## config.mk

```make
export PLATFORM = ihp-sg13g2
export DESIGN_NAME = rv64g_l2_dir_ctrl
export DESIGN_NICKNAME = d
export VERILOG_FILES = /design/src/rtl/rv64g_l2_pkg.sv /design/src/rtl/rv64g_l2_dir_update.sv /design/src/rtl/rv64g_l2_dir_ctrl.sv
export SDC_FILE = /design/constraint.sdc
export NUM_CORES = 1
export LEC_CHECK = 0
export BUFFER_PORTS_ARGS = -buffer_cell sg13g2_buf_2
export CAP_MARGIN = 20
export CORE_UTILIZATION = 45
export CTS_BUF_LIST = sg13g2_buf_8
export CTS_CLUSTER_SIZE = 7
export DETAILED_ROUTE_END_ITERATION = 8
export PLACE_DENSITY = 0.84
export SETUP_SLACK_MARGIN = 0.5
export SLEW_MARGIN = 10
export SYNTH_ARGS = -nofsm -noshare
export SYNTH_HDL_FRONTEND = slang
export SYNTH_SLANG_ARGS = --single-unit
```

## constraint.sdc

```tcl
create_clock -name clk -period 1.5 [get_ports clk]
set_input_delay 0 -clock clk [delete_from_list [all_inputs] [get_ports clk]]
set_output_delay 0 -clock clk [all_outputs]
set_load 0.02 [all_outputs]
```

## src/rtl/rv64g_l2_pkg.sv

```systemverilog
// Shared definitions for the L2 directory controller: op codes, FSM states
// and the field layout of a packed directory entry.
package rv64g_l2_pkg;

  typedef enum logic [2:0] {
    DIR_OP_ALLOC      = 3'd0,
    DIR_OP_ADD_SHARER = 3'd1,
    DIR_OP_SET_OWNER  = 3'd2,
    DIR_OP_REMOVE     = 3'd3,
    DIR_OP_INVAL      = 3'd4
  } dir_op_e;

  typedef enum logic [1:0] {
    DIR_INIT,
    DIR_IDLE,
    DIR_RMW
  } dir_state_e;

  // Packed entry, LSB first: valid, sharers, owner_valid, owner_id, dirty.
  localparam int ENTRY_OFF_VALID   = 0;
  localparam int ENTRY_OFF_SHARERS = 1;

  function automatic int entry_off_owner_valid(int cores);
    return 1 + cores;
  endfunction

  function automatic int entry_off_owner_id(int cores);
    return 2 + cores;
  endfunction

  function automatic int entry_off_dirty(int cores, int cid_w);
    return 2 + cores + cid_w;
  endfunction

endpackage

```

## src/rtl/rv64g_l2_dir_update.sv

```systemverilog
// Pure combinational directory-entry update: old entry plus operation gives
// the new entry and an error flag for illegal ops or failed preconditions.
module rv64g_l2_dir_update
  import rv64g_l2_pkg::*;
#(
  parameter int CORES = 4,
  parameter int CID_W = 2
) (
  input  logic             e_valid,
  input  logic [CORES-1:0] e_sharers,
  input  logic             e_owner_valid,
  input  logic [CID_W-1:0] e_owner_id,
  input  logic             e_dirty,
  input  logic [2:0]       op,
  input  logic [CID_W-1:0] core,
  input  logic             dirty,
  output logic             n_valid,
  output logic [CORES-1:0] n_sharers,
  output logic             n_owner_valid,
  output logic [CID_W-1:0] n_owner_id,
  output logic             n_dirty,
  output logic             err
);

  logic [CORES-1:0] core_bit;
  logic             owned_by_core;

  assign core_bit      = {{(CORES-1){1'b0}}, 1'b1} << core;
  assign owned_by_core = e_owner_valid && (e_owner_id == core);

  always_comb begin
    n_valid       = e_valid;
    n_sharers     = e_sharers;
    n_owner_valid = e_owner_valid;
    n_owner_id    = e_owner_id;
    n_dirty       = e_dirty;
    err           = 1'b0;
    case (op)
      DIR_OP_ALLOC: begin
        n_valid       = 1'b1;
        n_sharers     = '0;
        n_owner_valid = 1'b0;
        n_owner_id    = '0;
        n_dirty       = 1'b0;
      end
      DIR_OP_ADD_SHARER: begin
        // An owner asking to share demotes itself to the sole sharer.
        if (e_owner_valid && !owned_by_core) begin
          err = 1'b1;
        end else if (owned_by_core) begin
          n_valid       = 1'b1;
          n_owner_valid = 1'b0;
          n_dirty       = 1'b0;
          n_sharers     = core_bit;
        end else begin
          n_valid   = 1'b1;
          n_sharers = e_sharers | core_bit;
        end
      end
      DIR_OP_SET_OWNER: begin
        n_valid       = 1'b1;
        n_owner_valid = 1'b1;
        n_owner_id    = core;
        n_sharers     = '0;
        n_dirty       = dirty;
      end
      DIR_OP_REMOVE: begin
        n_sharers = e_sharers & ~core_bit;
        if (owned_by_core) begin
          n_owner_valid = 1'b0;
          n_dirty       = 1'b0;
        end
      end
      DIR_OP_INVAL: begin
        n_valid       = 1'b0;
        n_sharers     = '0;
        n_owner_valid = 1'b0;
        n_owner_id    = '0;
        n_dirty       = 1'b0;
      end
      default: err = 1'b1;
    endcase
  end

endmodule

```

## src/rtl/rv64g_l2_dir_ctrl.sv

```systemverilog
// L2 directory controller: post-reset invalidation sweep, then round-robin
// arbitration of two requesters with one read-modify-write per grant.
module rv64g_l2_dir_ctrl
  import rv64g_l2_pkg::*;
#(
  parameter  int SETS    = 256,
  parameter  int WAYS    = 16,
  parameter  int CORES   = 4,
  localparam int SET_W   = $clog2(SETS),
  localparam int WAY_W   = $clog2(WAYS),
  localparam int CID_W   = $clog2(CORES),
  localparam int ENTRY_W = 3 + CORES + CID_W
) (
  input  logic                    clk,
  input  logic                    rst_n,
  output logic                    init_done_o,
  input  logic [1:0]              req_valid_i,
  output logic [1:0]              req_ready_o,
  input  logic [2*SET_W-1:0]      req_set_i,
  input  logic [2*WAY_W-1:0]      req_way_i,
  input  logic [5:0]              req_op_i,
  input  logic [2*CID_W-1:0]      req_core_i,
  input  logic [1:0]              req_dirty_i,
  output logic                    rsp_valid_o,
  output logic                    rsp_id_o,
  output logic                    rsp_err_o,
  output logic [ENTRY_W-1:0]      rsp_prev_o,
  output logic [SET_W-1:0]        dir_rd_set_o,
  input  logic [WAYS-1:0]         dir_rd_valid_i,
  input  logic [WAYS*CORES-1:0]   dir_rd_sharers_i,
  input  logic [WAYS-1:0]         dir_rd_owner_valid_i,
  input  logic [WAYS*CID_W-1:0]   dir_rd_owner_id_i,
  input  logic [WAYS-1:0]         dir_rd_dirty_i,
  output logic                    dir_we_o,
  output logic [SET_W-1:0]        dir_wr_set_o,
  output logic [WAY_W-1:0]        dir_wr_way_o,
  output logic                    dir_wr_valid_o,
  output logic [CORES-1:0]        dir_wr_sharers_o,
  output logic                    dir_wr_owner_valid_o,
  output logic [CID_W-1:0]        dir_wr_owner_id_o,
  output logic                    dir_wr_dirty_o
);

  localparam int IDX_W    = SET_W + WAY_W;
  localparam int OFF_OV   = entry_off_owner_valid(CORES);
  localparam int OFF_OID  = entry_off_owner_id(CORES);
  localparam int OFF_DRTY = entry_off_dirty(CORES, CID_W);
  localparam logic [IDX_W-1:0] LAST_IDX = IDX_W'(SETS * WAYS - 1);

  dir_state_e       state_q, state_d;
  logic [IDX_W-1:0] idx_q;
  logic             armed_q;
  logic             rr_q;
  logic [1:0]       grant;
  logic             hs;
  logic             hs_id;
  logic [SET_W-1:0] set_q;
  logic [WAY_W-1:0] way_q;
  logic [2:0]       op_q;
  logic [CID_W-1:0] core_q;
  logic             dirty_q;
  logic             id_q;

  logic             e_valid, e_owner_valid, e_dirty;
  logic [CORES-1:0] e_sharers;
  logic [CID_W-1:0] e_owner_id;
  logic             n_valid, n_owner_valid, n_dirty, upd_err;
  logic [CORES-1:0] n_sharers;
  logic [CID_W-1:0] n_owner_id;

  always_comb begin
    grant = 2'b00;
    if (state_q == DIR_IDLE) begin
      if (req_valid_i == 2'b11) grant = rr_q ? 2'b10 : 2'b01;
      else                      grant = req_valid_i;
    end
  end

  assign req_ready_o = grant;
  assign hs          = |grant;
  assign hs_id       = grant[1];

  assign e_valid       = dir_rd_valid_i[way_q];
  assign e_sharers     = dir_rd_sharers_i[int'(way_q)*CORES +: CORES];
  assign e_owner_valid = dir_rd_owner_valid_i[way_q];
  assign e_owner_id    = dir_rd_owner_id_i[int'(way_q)*CID_W +: CID_W];
  assign e_dirty       = dir_rd_dirty_i[way_q];

  rv64g_l2_dir_update #(.CORES(CORES), .CID_W(CID_W)) u_update (
    .e_valid       (e_valid),
    .e_sharers     (e_sharers),
    .e_owner_valid (e_owner_valid),
    .e_owner_id    (e_owner_id),
    .e_dirty       (e_dirty),
    .op            (op_q),
    .core          (core_q),
    .dirty         (dirty_q),
    .n_valid       (n_valid),
    .n_sharers     (n_sharers),
    .n_owner_valid (n_owner_valid),
    .n_owner_id    (n_owner_id),
    .n_dirty       (n_dirty),
    .err           (upd_err)
  );

  always_ff @(posedge clk or negedge rst_n) begin
    if (!rst_n) state_q <= DIR_INIT;
    else        state_q <= state_d;
  end

  // armed_q holds the sweep off for the reset-release cycle so its first
  // write lands one cycle after rst_n rises.
  always_ff @(posedge clk or negedge rst_n) begin
    if (!rst_n) begin
      armed_q <= 1'b0;
      idx_q   <= '0;
      rr_q    <= 1'b0;
      set_q   <= '0;
      way_q   <= '0;
      op_q    <= '0;
      core_q  <= '0;
      dirty_q <= 1'b0;
      id_q    <= 1'b0;
    end else begin
      armed_q <= 1'b1;
      if (state_q == DIR_INIT && armed_q) idx_q <= idx_q + 1'b1;
      if (hs) begin
        rr_q    <= ~hs_id;
        id_q    <= hs_id;
        set_q   <= req_set_i[hs_id*SET_W +: SET_W];
        way_q   <= req_way_i[hs_id*WAY_W +: WAY_W];
        op_q    <= req_op_i[hs_id*3 +: 3];
        core_q  <= req_core_i[hs_id*CID_W +: CID_W];
        dirty_q <= req_dirty_i[hs_id];
      end
    end
  end

  always_comb begin
    state_d              = state_q;
    dir_we_o             = 1'b0;
    dir_wr_set_o         = '0;
    dir_wr_way_o         = '0;
    dir_wr_valid_o       = 1'b0;
    dir_wr_sharers_o     = '0;
    dir_wr_owner_valid_o = 1'b0;
    dir_wr_owner_id_o    = '0;
    dir_wr_dirty_o       = 1'b0;
    rsp_valid_o          = 1'b0;
    rsp_id_o             = 1'b0;
    rsp_err_o            = 1'b0;
    rsp_prev_o           = '0;
    case (state_q)
      DIR_INIT: begin
        dir_we_o     = armed_q;
        dir_wr_set_o = idx_q[IDX_W-1:WAY_W];
        dir_wr_way_o = idx_q[WAY_W-1:0];
        if (armed_q && idx_q == LAST_IDX) state_d = DIR_IDLE;
      end
      DIR_IDLE: begin
        if (hs) state_d = DIR_RMW;
      end
      DIR_RMW: begin
        dir_we_o                                 = ~upd_err;
        dir_wr_set_o                             = set_q;
        dir_wr_way_o                             = way_q;
        dir_wr_valid_o                           = n_valid;
        dir_wr_sharers_o                         = n_sharers;
        dir_wr_owner_valid_o                     = n_owner_valid;
        dir_wr_owner_id_o                        = n_owner_id;
        dir_wr_dirty_o                           = n_dirty;
        rsp_valid_o                              = 1'b1;
        rsp_id_o                                 = id_q;
        rsp_err_o                                = upd_err;
        rsp_prev_o[ENTRY_OFF_VALID]              = e_valid;
        rsp_prev_o[ENTRY_OFF_SHARERS +: CORES]   = e_sharers;
        rsp_prev_o[OFF_OV]                       = e_owner_valid;
        rsp_prev_o[OFF_OID +: CID_W]             = e_owner_id;
        rsp_prev_o[OFF_DRTY]                     = e_dirty;
        state_d                                  = DIR_IDLE;
      end
      default: state_d = DIR_INIT;
    endcase
  end

  assign init_done_o  = (state_q != DIR_INIT);
  assign dir_rd_set_o = set_q;

endmodule

```

==> key figures, run 1 <==
Outcome
  – Status: finished with violations
  – Failing checks: hold timing, setup timing

Layout
  – Util after Layout: 76.5%
  – Layout Nets: 878
  – Layout area overhead: 63.2%
  – Layout cell share with drive strength beyond 1: 50.4%
  – N_diodes: 0

Power and ir drop
  – VDD IR max: 14.0 mV
  – Leakage: 315 nW
  – P per Cell Area: 838 mW/mm^2

Global route
  – Number of global-route vias before repair: 4277
  – First-pass GRT wire length: 32300 um
  – Initial antenna violation count: 0
  – GR Util All Layers: between 10 and 15%
  – Congestion Overflow GR: 0
  – Pin count of the biggest net entering global routing: 9

Die
  – DIE AREA: 0.0233 sq mm
  – Tap cells: 0
  – Top Ports: 229
  – # rows: 30
  – Core ar.: 0.0133 sq mm
  – Die height: 153 um
  – Starting Density: 46.8%
  – Die width: 153 um

Timing
  – Max-fanout violation count: 0
  – Worst setup slack after layout: -0.193 ns
  – F_max: 591 MHz
  – Hold slack final: -0.00648 ns
  – Slew headroom: 90.7%
  – Final Hold Fails: 1
  – Final Critical Period: 1.69 ns
  – Final Skew: 0.00330 ns
  – Count of final setup violators: 9
  – RSZ-0062 raised after global routing: true
  – Final period utilization: 113%
  – Slew at the pin closest to its max-slew limit: 0.234 ns
  – Final Max Slew Viols: 0

CTS
  – Clock-pin slew on the worst setup and hold paths: around 0.03 ns
  – CTS tree: done
  – CTS H-tree depth: 3
  – TritonCTS buffer count: 9
  – Clock root buffer: buf_8
  – Longest Clk Path Bufs: 2
  – Clock Latency Late Sink: 0.17 ns
  – CTS sink cnt: 35

Yosys
  – Yosys top cell by area: dfrbpq_1
  – Mapped Area: 0.00622 sq mm
  – Seq/Total Area, Yosys: 27.6%
  – Commonest cells post-synth: 43 x nand2_1, 41 x a21oi_1, 40 x mux4_1
  – Post-Syn Nets: 564
  – Count of cell types in the netlist: 31
  – Synthesis-stage register bit count: 35
  – Top-count cell post-synth: nand2_1
  – Top-area cell type share of the netlist area: 27.6%
  – Yosys Warn Count: 1
  – Post-synth top flop: dfrbpq_1
  – Synth area leaders: dfrbpq_1 28%, mux4_1 24%, a21oi_1 6.0%
  – Syn avg cell area: approximately 16 sq um
  – Mapped Cells: 380

Drt
  – DRT Pass-1 Iters: 4
  – Final ANT Viol Nets: 0
  – Vias: 4476
  – Vias per cell: 6.40
  – Residual DRC: 0
  – Routed WL per cell: approximately 34 um
  – Final WL: 23800 um
  – First DRT Iteration DRCs: 343

Worst setup path
  – CP Max Fanout: 8
  – Crit. End Element: primary output
  – CP Class: reg2out
  – Data arrival time of the critical path: 1.69 ns
  – Worst EP required: 1.50 ns
  – Worst setup SP type: register

Flow run
  – Max-Cap Viols: 0

Placed design
  – IO buf count: 228
  – Hpwl dp: 17600 um
  – Gpl congestion: 0.636

Hold path
  – Hold Crit Class: in2reg
## worst max-delay path: stages, from the launching register on
cell and delay [ns]:
dfrbpq_2 0.20, buf_8 0.10, mux2_1 0.18, mux4_1 0.25, mux2_1 0.14, a22oi_1 0.14
buf_8 0.13, buf_2 0.08, and3_1 0.12, o21ai_1 0.07, buf_2 0.12
## cell usage in the layout, fill, tap and decap left out, drive strengths merged, types with 2 or more instances in the layout
cell type,count
buf,337
nand2,43
a21oi,41
mux4,40
dfrbpq,35
o21ai,29
nand2b,25
nor2b,20
mux2,19
nor2,19
inv,15
and2,14
dlygate4sd3,13
xnor2,8
nor3,8
or2,6
a22oi,6
nand3,5
xor2,4
nand4,3
a221oi,2
and3,2
## power by group
group	total (mW)	internal (mW)	switching (mW)
Combinational	5.77	3.26	2.51
Clock	0.725	0.454	0.271
Sequential	2.01	1.77	0.239
## flip-flops by register name, indices dropped and copies added (netlist names)
name,flops
state_q,2
core_q,2
id_q,1
op_q,3
way_q,4
dir_rd_set_o,8
idx_q,12
rr_q,1
armed_q,1
dirty_q,1
## stage by stage
step                power [mW]  std cells  setup WS (ns)  area [sq um]  setup TNS [ns]
floorplan                 5.45        380          0.114          6420               0
global placement          6.35        627         0.0600          8530               0
detailed placement        6.51        627        -0.0365          8530          -0.117
CTS                       7.70        685         -0.116          9530          -0.716
global route              8.91        699         -0.271         10200           -2.13
finish                    8.51        699         -0.193         10200           -1.14
## layout make-up
| class | instances | area (sq um) |
|---|---|---|
| clock buffers | 9 | 212 |
| clock inverters | 7 | 38.1 |
| fillers | 488 | 3130 |
| inverters | 8 | 52.6 |
| multi-input cells | 298 | 4300 |
| flip-flops and latches | 35 | 1730 |
| tie cells | 1 | 7.26 |
| repair buffers | 341 | 3810 |
## cell families after synthesis
group | Yosys count | synth area share, %
and+or+nand+nor | 148 | 20.3
AOI/OAI and AO/OA | 79 | 11.9
muxes | 59 | 30.0
buffers and inverters | 46 | 7.26
DFF | 35 | 27.6
xor gates and xnor gates | 12 | 2.80
other | 1 | 0.117
## routing by layer
| layer | wire length, um | share of wire [%] | track usage (%) |
|---|---|---|---|
| Metal5 | 0 | 0 | 0 |
| Metal2 | 13100 | 55 | 34.4 |
| Metal3 | 8700 | 37 | 16.9 |
| Metal4 | 2060 | 8.6 | 0.863 |
## final timing paths
path                                                to  slack [ns]  cells past startpoint              startpoint
max reg2reg                dir_rd_set_o[5]$_DFFE_PN0P_        0.30                     10  state_q[0]$_DFFE_PN0P_
min in group asynchronous  dir_rd_set_o[5]$_DFFE_PN0P_        0.08                      1                   rst_n
max                                     dir_wr_dirty_o       -0.19                     10    way_q[2]$_DFFE_PN0P_
max in group asynchronous            armed_q$_DFF_PN0_        0.99                      3                   rst_n
min                               way_q[0]$_DFFE_PN0P_      -0.006                      3            req_way_i[4]
min reg2reg                       idx_q[0]$_DFFE_PN0P_        0.30                      1    idx_q[0]$_DFFE_PN0P_
## what timing repair did
item / 4_1_cts / 5_1_grt
pin swaps: 21 / 24
gates resized for setup: 58 / 69
hold buffers: 13 / 0
endpoints found under the hold margin: 13 / 0
setup buffers: 29 / 14
endpoints found under the setup margin: 63 / 60
No activity file was read; power rests on OpenSTA's default activity.
==> inputs of run 2 (changes only) <==
- CAP_MARGIN: 20 -> not set
- CORE_UTILIZATION: 45 -> 48
- PLACE_DENSITY: 0.84 -> 0.88
- SETUP_SLACK_MARGIN: 0.5 -> not set
==> run 2 against run 1 <==
  * The flow finishes with violations (setup timing)
  * Critical path depth stayed put
  * Clock skew is 0.00076 ns higher
  * Clock-buffer cell count stayed put
  * Wire length is 9.1% lower
  * Core utilization is 2.7 points lower
  * Combinational power is 15% lower
  * Final cell count is 5.3% lower
  * Register-to-register slack worse by 0.11 ns
  * Design area is 9.8% lower
  * First-iteration DRC count is 6.7% higher
  * Flip-flop and latch count stayed put
  * Largest cell class unchanged
==> key figures, run 2 (same netlist as run 1, synthesis figures left out) <==
Outcome
  – Status: finished with violations (unchanged)
  – Failing checks: setup timing (was hold timing, setup timing)

Drt
  – Residual DRC: 0 (unchanged)
  – Final ANT Viol Nets: 0 (unchanged)
  – DRT Pass-1 Iters: 5 (was 4)
  – Vias: 4135 (was 4476)
  – Vias per cell: 6.25 (was 6.40)
  – Final WL: 21700 um (was 23800 um)
  – First DRT Iteration DRCs: 366 (was 343)
  – Routed WL per cell: 32.7 um (was 34.1 um)

Timing
  – Final period utilization: 108% (was 113%)
  – Slew headroom: 89.1% (was 90.7%)
  – Final Skew: 0.00406 ns (was 0.00330 ns)
  – Max-fanout violation count: 0 (unchanged)
  – F_max: 619 MHz (was 591 MHz)
  – Final Hold Fails: 0 (was 1)
  – Slew at the pin closest to its max-slew limit: 0.272 ns (was 0.234 ns)
  – Final Critical Period: 1.61 ns (was 1.69 ns)
  – Final Max Slew Viols: 0 (unchanged)
  – RSZ-0062 raised after global routing: true (unchanged)
  – Worst setup slack after layout: -0.114 ns (was -0.193 ns)
  – Hold slack final: 0.00694 ns (was -0.00648 ns)
  – Count of final setup violators: 9 (unchanged)

Power and ir drop
  – P per Cell Area: 835 mW/mm^2 (was 838 mW/mm^2)
  – VDD IR max: 12.2 mV (was 14.0 mV)
  – Total Power: 7.64 mW (was 8.51 mW)
  – Leakage: 286 nW (was 315 nW)

CTS
  – Longest Clk Path Bufs: 2 (unchanged)
  – Clock-pin slew on the worst setup and hold paths: 0.03 ns (about the same)
  – Clock Latency Late Sink: 0.17 ns (about the same)
  – TritonCTS buffer count: 9 (unchanged)
  – CTS sink cnt: 35 (unchanged)
  – CTS H-tree depth: 3 (unchanged)
  – CTS tree: done (unchanged)
  – Clock root buffer: buf_8 (unchanged)

Die
  – Die height: 149 um (was 153 um)
  – Die width: 149 um (was 153 um)
  – Top Ports: 229 (unchanged)
  – Starting Density: 50.1% (was 46.8%)
  – Core ar.: 0.0124 sq mm (was 0.0133 sq mm)
  – Tap cells: 0 (unchanged)
  – DIE AREA: 0.0222 sq mm (was 0.0233 sq mm)
  – # rows: 29 (was 30)

Global route
  – Number of global-route vias before repair: 4168 (was 4277)
  – Congestion Overflow GR: 0 (unchanged)
  – Initial antenna violation count: 0 (unchanged)
  – Pin count of the biggest net entering global routing: 9 (unchanged)
  – First-pass GRT wire length: 31400 um (was 32300 um)
  – GR Util All Layers: 13.0% (was 12.5%)

Layout
  – Final-layout fill cell count: 537 (was 488)
  – Max reg flops: 12 (unchanged)
  – Most flops, register: idx_q (unchanged)
  – Layout Nets: 843 (was 878)
  – N_diodes: 0 (unchanged)
  – Most frequent cells in the layout: 234 x buf_2, 43 x nand2_1, 40 x a21oi_1, 40 x mux4_1, 39 x buf_1 (was 232 x buf_2, 56 x buf_1, 40 x mux4_1, 39 x nand2_1, 38 x buf_8)
  – Commonest non-fill, non-tap cell in the layout: buf_2 (unchanged)
  – Layout area overhead: 47.2% (was 63.2%)
  – Layout cell share with drive strength beyond 1: 40.9% (was 50.4%)

Worst setup path
  – Crit. End Element: primary output (unchanged)
  – Worst EP required: 1.50 ns (about the same)
  – Data arrival time of the critical path: 1.61 ns (was 1.69 ns)
  – CP Max Fanout: 8 (unchanged)
  – Worst setup SP type: register (unchanged)
  – CP Class: reg2out (unchanged)

Hold path
  – Hold Crit Class: in2reg (unchanged)

Placed design
  – IO buf count: 228 (unchanged)
  – Hpwl dp: 18100 um (was 17600 um)
  – Gpl congestion: 0.623 (was 0.636)

Flow run
  – Max-Cap Viols: 0 (unchanged)
[run 2: worst max-delay path, stage by stage, from the launching register on]
cell      delay (ns)
dfrbpq_2        0.18
buf_8           0.09
mux2_1          0.18
mux4_1          0.24
mux2_1          0.16
a22oi_1         0.08
buf_8           0.11
buf_8           0.07
and2_1          0.07
nor4_2          0.12
buf_2           0.13
[run 2: power by group]
part / switching [mW] / internal, mW
clock network: 0.270 / 0.450
registers: 0.242 / 1.76
logic: 2.20 / 2.73
[run 2: worst paths after layout]
path / from / end / slack, ns / depth (start not counted)
setup / recovery: way_q[2]$_DFFE_PN0P_ / dir_wr_sharers_o[1] / -0.11 / 10
setup reg to reg: state_q[0]$_DFFE_PN0P_ / way_q[2]$_DFFE_PN0P_ / 0.19 / 8
hold reg to reg: idx_q[11]$_DFFE_PN0P_ / idx_q[11]$_DFFE_PN0P_ / 0.29 / 1
max in group asynchronous: rst_n / idx_q[1]$_DFFE_PN0P_ / 1.16 / 2
min in group asynchronous: rst_n / state_q[1]$_DFFE_PN0P_ / 0.05 / 1
hold / removal: req_dirty_i[1] / dirty_q$_DFFE_PN0P_ / 0.007 / 3
[run 2: layout make-up]
class | count | area (sq um) | area share (%)
Clock inverter | 5 | 27.2 | 0.297
Timing Repair Buffer | 306 | 3070 | 33.5
Multi-Input combinational cell | 298 | 4080 | 44.5
Tie cell | 1 | 7.26 | 0.0793
Clock buffer | 9 | 212 | 2.32
Inverter | 8 | 45.4 | 0.495
Sequential cell | 35 | 1720 | 18.8
[run 2: stage by stage]
| stage | util, % | area, sq um | instances | worst slack (ns) | TNS, ns |
|---|---|---|---|---|---|
| floorplan | - | 6220 | 380 | 0.0497 | 0 |
| global placement | 68.2 | 8470 | 629 | 0.0952 | 0 |
| detailed placement | 68.2 | 8470 | 629 | 0.0275 | 0 |
| CTS | 72.8 | 9040 | 659 | -0.0951 | -0.686 |
| global route | 73.7 | 9160 | 662 | -0.227 | -1.66 |
| finish | 73.7 | 9160 | 662 | -0.114 | -0.869 |
[run 2: what timing repair did]
item	CTS	global route
endpoints found under the hold margin	13	1
setup endpoints to repair	14	16
setup buffers	3	2
hold buffers	13	1
pin swaps	12	5
gates resized for setup	13	13
[run 2: layer usage]
layer / up-vias / wire [um] / GRT usage [%]
Metal5: - / 5 / 0
Metal4: 2 / 1740 / 0.834
Metal3: 241 / 8100 / 17.4
Metal2: 1902 / 11800 / 36.1
Metal1: 1990 / - / -
==> inputs of run 3 (changes only) <==
- MAX_ROUTING_LAYER: not set -> Metal4
==> run 3 against run 2 <==
  * The flow still finishes with violations (setup timing)
  * Core utilization did not move
  * Sequential power about the same
  * Sequential share of layout area unchanged
  * Setup slack worse by 0.0022 ns
  * Die area unchanged
  * Wire length hardly changed
  * Total power rose by 0.11%
  * Critical path type unchanged
  * Largest power group unchanged
==> key figures, run 3 (same netlist as run 1, synthesis figures left out) <==
Worst setup path
  – Crit. End Element: primary output (unchanged)
  – CP Class: reg2out (unchanged)
  – RR Endpoint: way_q[2]$_DFFE_PN0P_ (unchanged)
  – Data arrival time of the critical path: 1.62 ns (was 1.61 ns)
  – Reg2reg setup slack: 0.19 ns (about the same)
  – CP Max Fanout: 8 (unchanged)
  – Worst EP required: 1.50 ns (about the same)
  – R2r startpoint: state_q[0]$_DFFE_PN0P_ (unchanged)
  – Worst setup SP type: register (unchanged)
  – Critical path origin: way_q[2]$_DFFE_PN0P_ (unchanged)
  – Worst r2r path cells: 8 (unchanged)

Die
  – Die height: 149 um (unchanged)
  – Starting Density: 50.1% (unchanged)
  – DIE AREA: 0.0222 sq mm (unchanged)
  – Core ar.: 0.0124 sq mm (unchanged)
  – # rows: 29 (unchanged)
  – Die width: 149 um (unchanged)
  – Tap cells: 0 (unchanged)
  – Top Ports: 229 (unchanged)

Power and ir drop
  – Sequential fraction of design power: 26.1% (about the same)
  – Pint: 4.94 mW (about the same)
  – Comb power frac: 64.5% (was 64.4%)
  – Clk pwr share: 9.4% (about the same)
  – Sw Ratio: 35.5% (was 35.4%)
  – Switching power: 2.72 mW (was 2.71 mW)
  – Leakage: 286 nW (unchanged)
  – VDD IR max: 12.3 mV (was 12.2 mV)
  – P per Cell Area: 836 mW/mm^2 (was 835 mW/mm^2)

Layout
  – Util after Layout: 73.7% (unchanged)
  – Layout cell share with drive strength beyond 1: 40.9% (unchanged)
  – Most flops, register: idx_q (unchanged)
  – Layout area overhead: 47.2% (unchanged)
  – N_diodes: 0 (unchanged)
  – Most frequent cells in the layout: 234 x buf_2, 43 x nand2_1, 40 x a21oi_1, 40 x mux4_1, 39 x buf_1 (unchanged)
  – Layout Nets: 843 (unchanged)
  – Commonest non-fill, non-tap cell in the layout: buf_2 (unchanged)
  – Max reg flops: 12 (unchanged)

CTS
  – Clock Latency Late Sink: 0.17 ns (about the same)
  – CTS tree: done (unchanged)
  – TritonCTS buffer count: 9 (unchanged)
  – Clock-pin slew on the worst setup and hold paths: 0.03 ns (about the same)
  – CTS sink cnt: 35 (unchanged)
  – Longest Clk Path Bufs: 2 (unchanged)
  – CTS H-tree depth: 3 (unchanged)
  – Clock root buffer: buf_8 (unchanged)

Hold path
  – WHS Path Cells: 3 (unchanged)
  – Hold wc startpoint: req_op_i[5] (was req_dirty_i[1])
  – Hold Crit Class: in2reg (unchanged)
  – Worst hold path endpoint: op_q[2]$_DFFE_PN0P_ (was dirty_q$_DFFE_PN0P_)

Drt
  – Metal3 WL: 8050 um (was 8100 um)
  – Final ANT Viol Nets: 0 (unchanged)
  – Vias: 4130 (was 4135)
  – DRT Pass-1 Iters: 5 (unchanged)
  – Residual DRC: 0 (unchanged)
  – Routed WL per cell: 32.7 um (about the same)
  – Wl on Metal2: 12200 um (was 11800 um)
  – Final WL: 21700 um (about the same)
  – Vias per cell: 6.24 (was 6.25)
  – Metal4 WL: 1430 um (was 1740 um)
  – First DRT Iteration DRCs: 376 (was 366)

Global route
  – First-pass GRT wire length: 31600 um (was 31400 um)
  – Congestion Overflow GR: 0 (unchanged)
  – GR Util All Layers: 18.1% (was 13.0%)
  – Number of global-route vias before repair: 4195 (was 4168)
  – Initial antenna violation count: 0 (unchanged)
  – Pin count of the biggest net entering global routing: 9 (unchanged)

Placed design
  – IO buf count: 228 (unchanged)
  – Gpl congestion: 0.787 (was 0.623)
  – Hpwl dp: 18100 um (unchanged)

Timing
  – Worst setup slack after layout: -0.116 ns (was -0.114 ns)
  – F_max: 619 MHz (about the same)
  – Max-fanout violation count: 0 (unchanged)
  – Hold slack final: 0.00891 ns (was 0.00694 ns)
  – Final Skew: 0.00504 ns (was 0.00406 ns)
  – RSZ-0062 raised after global routing: true (unchanged)
  – Final Hold Fails: 0 (unchanged)
  – Slew at the pin closest to its max-slew limit: 0.273 ns (was 0.272 ns)
  – Final period utilization: 108% (about the same)
  – Count of final setup violators: 9 (unchanged)
  – Final Max Slew Viols: 0 (unchanged)
  – Slew headroom: 89.1% (about the same)
  – Final Critical Period: 1.62 ns (was 1.61 ns)

Flow run
  – Max-Cap Viols: 0 (unchanged)

Outcome
  – Status: finished with violations (unchanged)
  – Failing checks: setup timing (unchanged)
## run 3: final cells by class
cell class / instances / area (sq um)
clock buffer: 9 / 212
clock inverter: 5 / 27.2
fill: 537 / 3260
inverter: 8 / 45.4
multi-input combinational: 298 / 4080
sequential: 35 / 1720
tie: 1 / 7.26
timing repair buffer: 306 / 3070
## run 3: critical path, stage by stage, from the launching register on
cell and delay (ns):
dfrbpq_2 0.18, buf_8 0.09, mux2_1 0.18, mux4_1 0.24, mux2_1 0.16, a22oi_1 0.08
buf_8 0.11, buf_8 0.07, and2_1 0.07, nor4_2 0.12, buf_2 0.13
## run 3: stage by stage
step                      power, mW  worst slack (ns)  cells  TNS, ns  cell area (sq um)
final                          7.65            -0.116    662   -0.887               9160
after global routing           8.05            -0.226    662    -1.64               9160
after CTS                      7.41           -0.0951    659   -0.686               9040
after detailed placement       6.49            0.0275    629        0               8470
after global placement         6.31            0.0952    629        0               8470
after floorplan                5.23            0.0497    380        0               6220
## run 3: what timing repair did
action | in CTS | in global routing
hold buffers | 13 | 1
resized for setup | 13 | 13
setup buffers | 3 | 2
endpoints found under the hold margin | 13 | 1
endpoints found under the setup margin | 14 | 16
gates cloned | 0 | 0
pin swaps | 12 | 5
## run 3: worst max path at each step
| stage | endpoint |
|---|---|
| floorplan | dir_wr_sharers_o[0] |
| detailed placement | dir_wr_sharers_o[1] |
| global route | dir_wr_sharers_o[1] |
| CTS | dir_wr_sharers_o[1] |
| global placement | dir_wr_sharers_o[3] |
| finish | dir_wr_sharers_o[1] |
## run 3: metal layers
layer	part of all wire [%]	global-route usage, %	vias to the layer above
Metal3	37	17.3	248
Metal1	-	-	1990
Metal4	6.6	0.771	0
Metal5	0	-	-
Metal2	56	36.4	1892
## run 3: power groups by stage
stage / clock network (mW) / logic [mW] / registers [mW]
3_3_place_gp: 0 / 4.34 / 1.98
5_1_grt: 0.769 / 5.25 / 2.03
4_1_cts: 0.723 / 4.70 / 1.99
2_1_floorplan: 0 / 3.32 / 1.91
3_5_place_dp: 0 / 4.50 / 1.99
6_report: 0.721 / 4.93 / 2.00
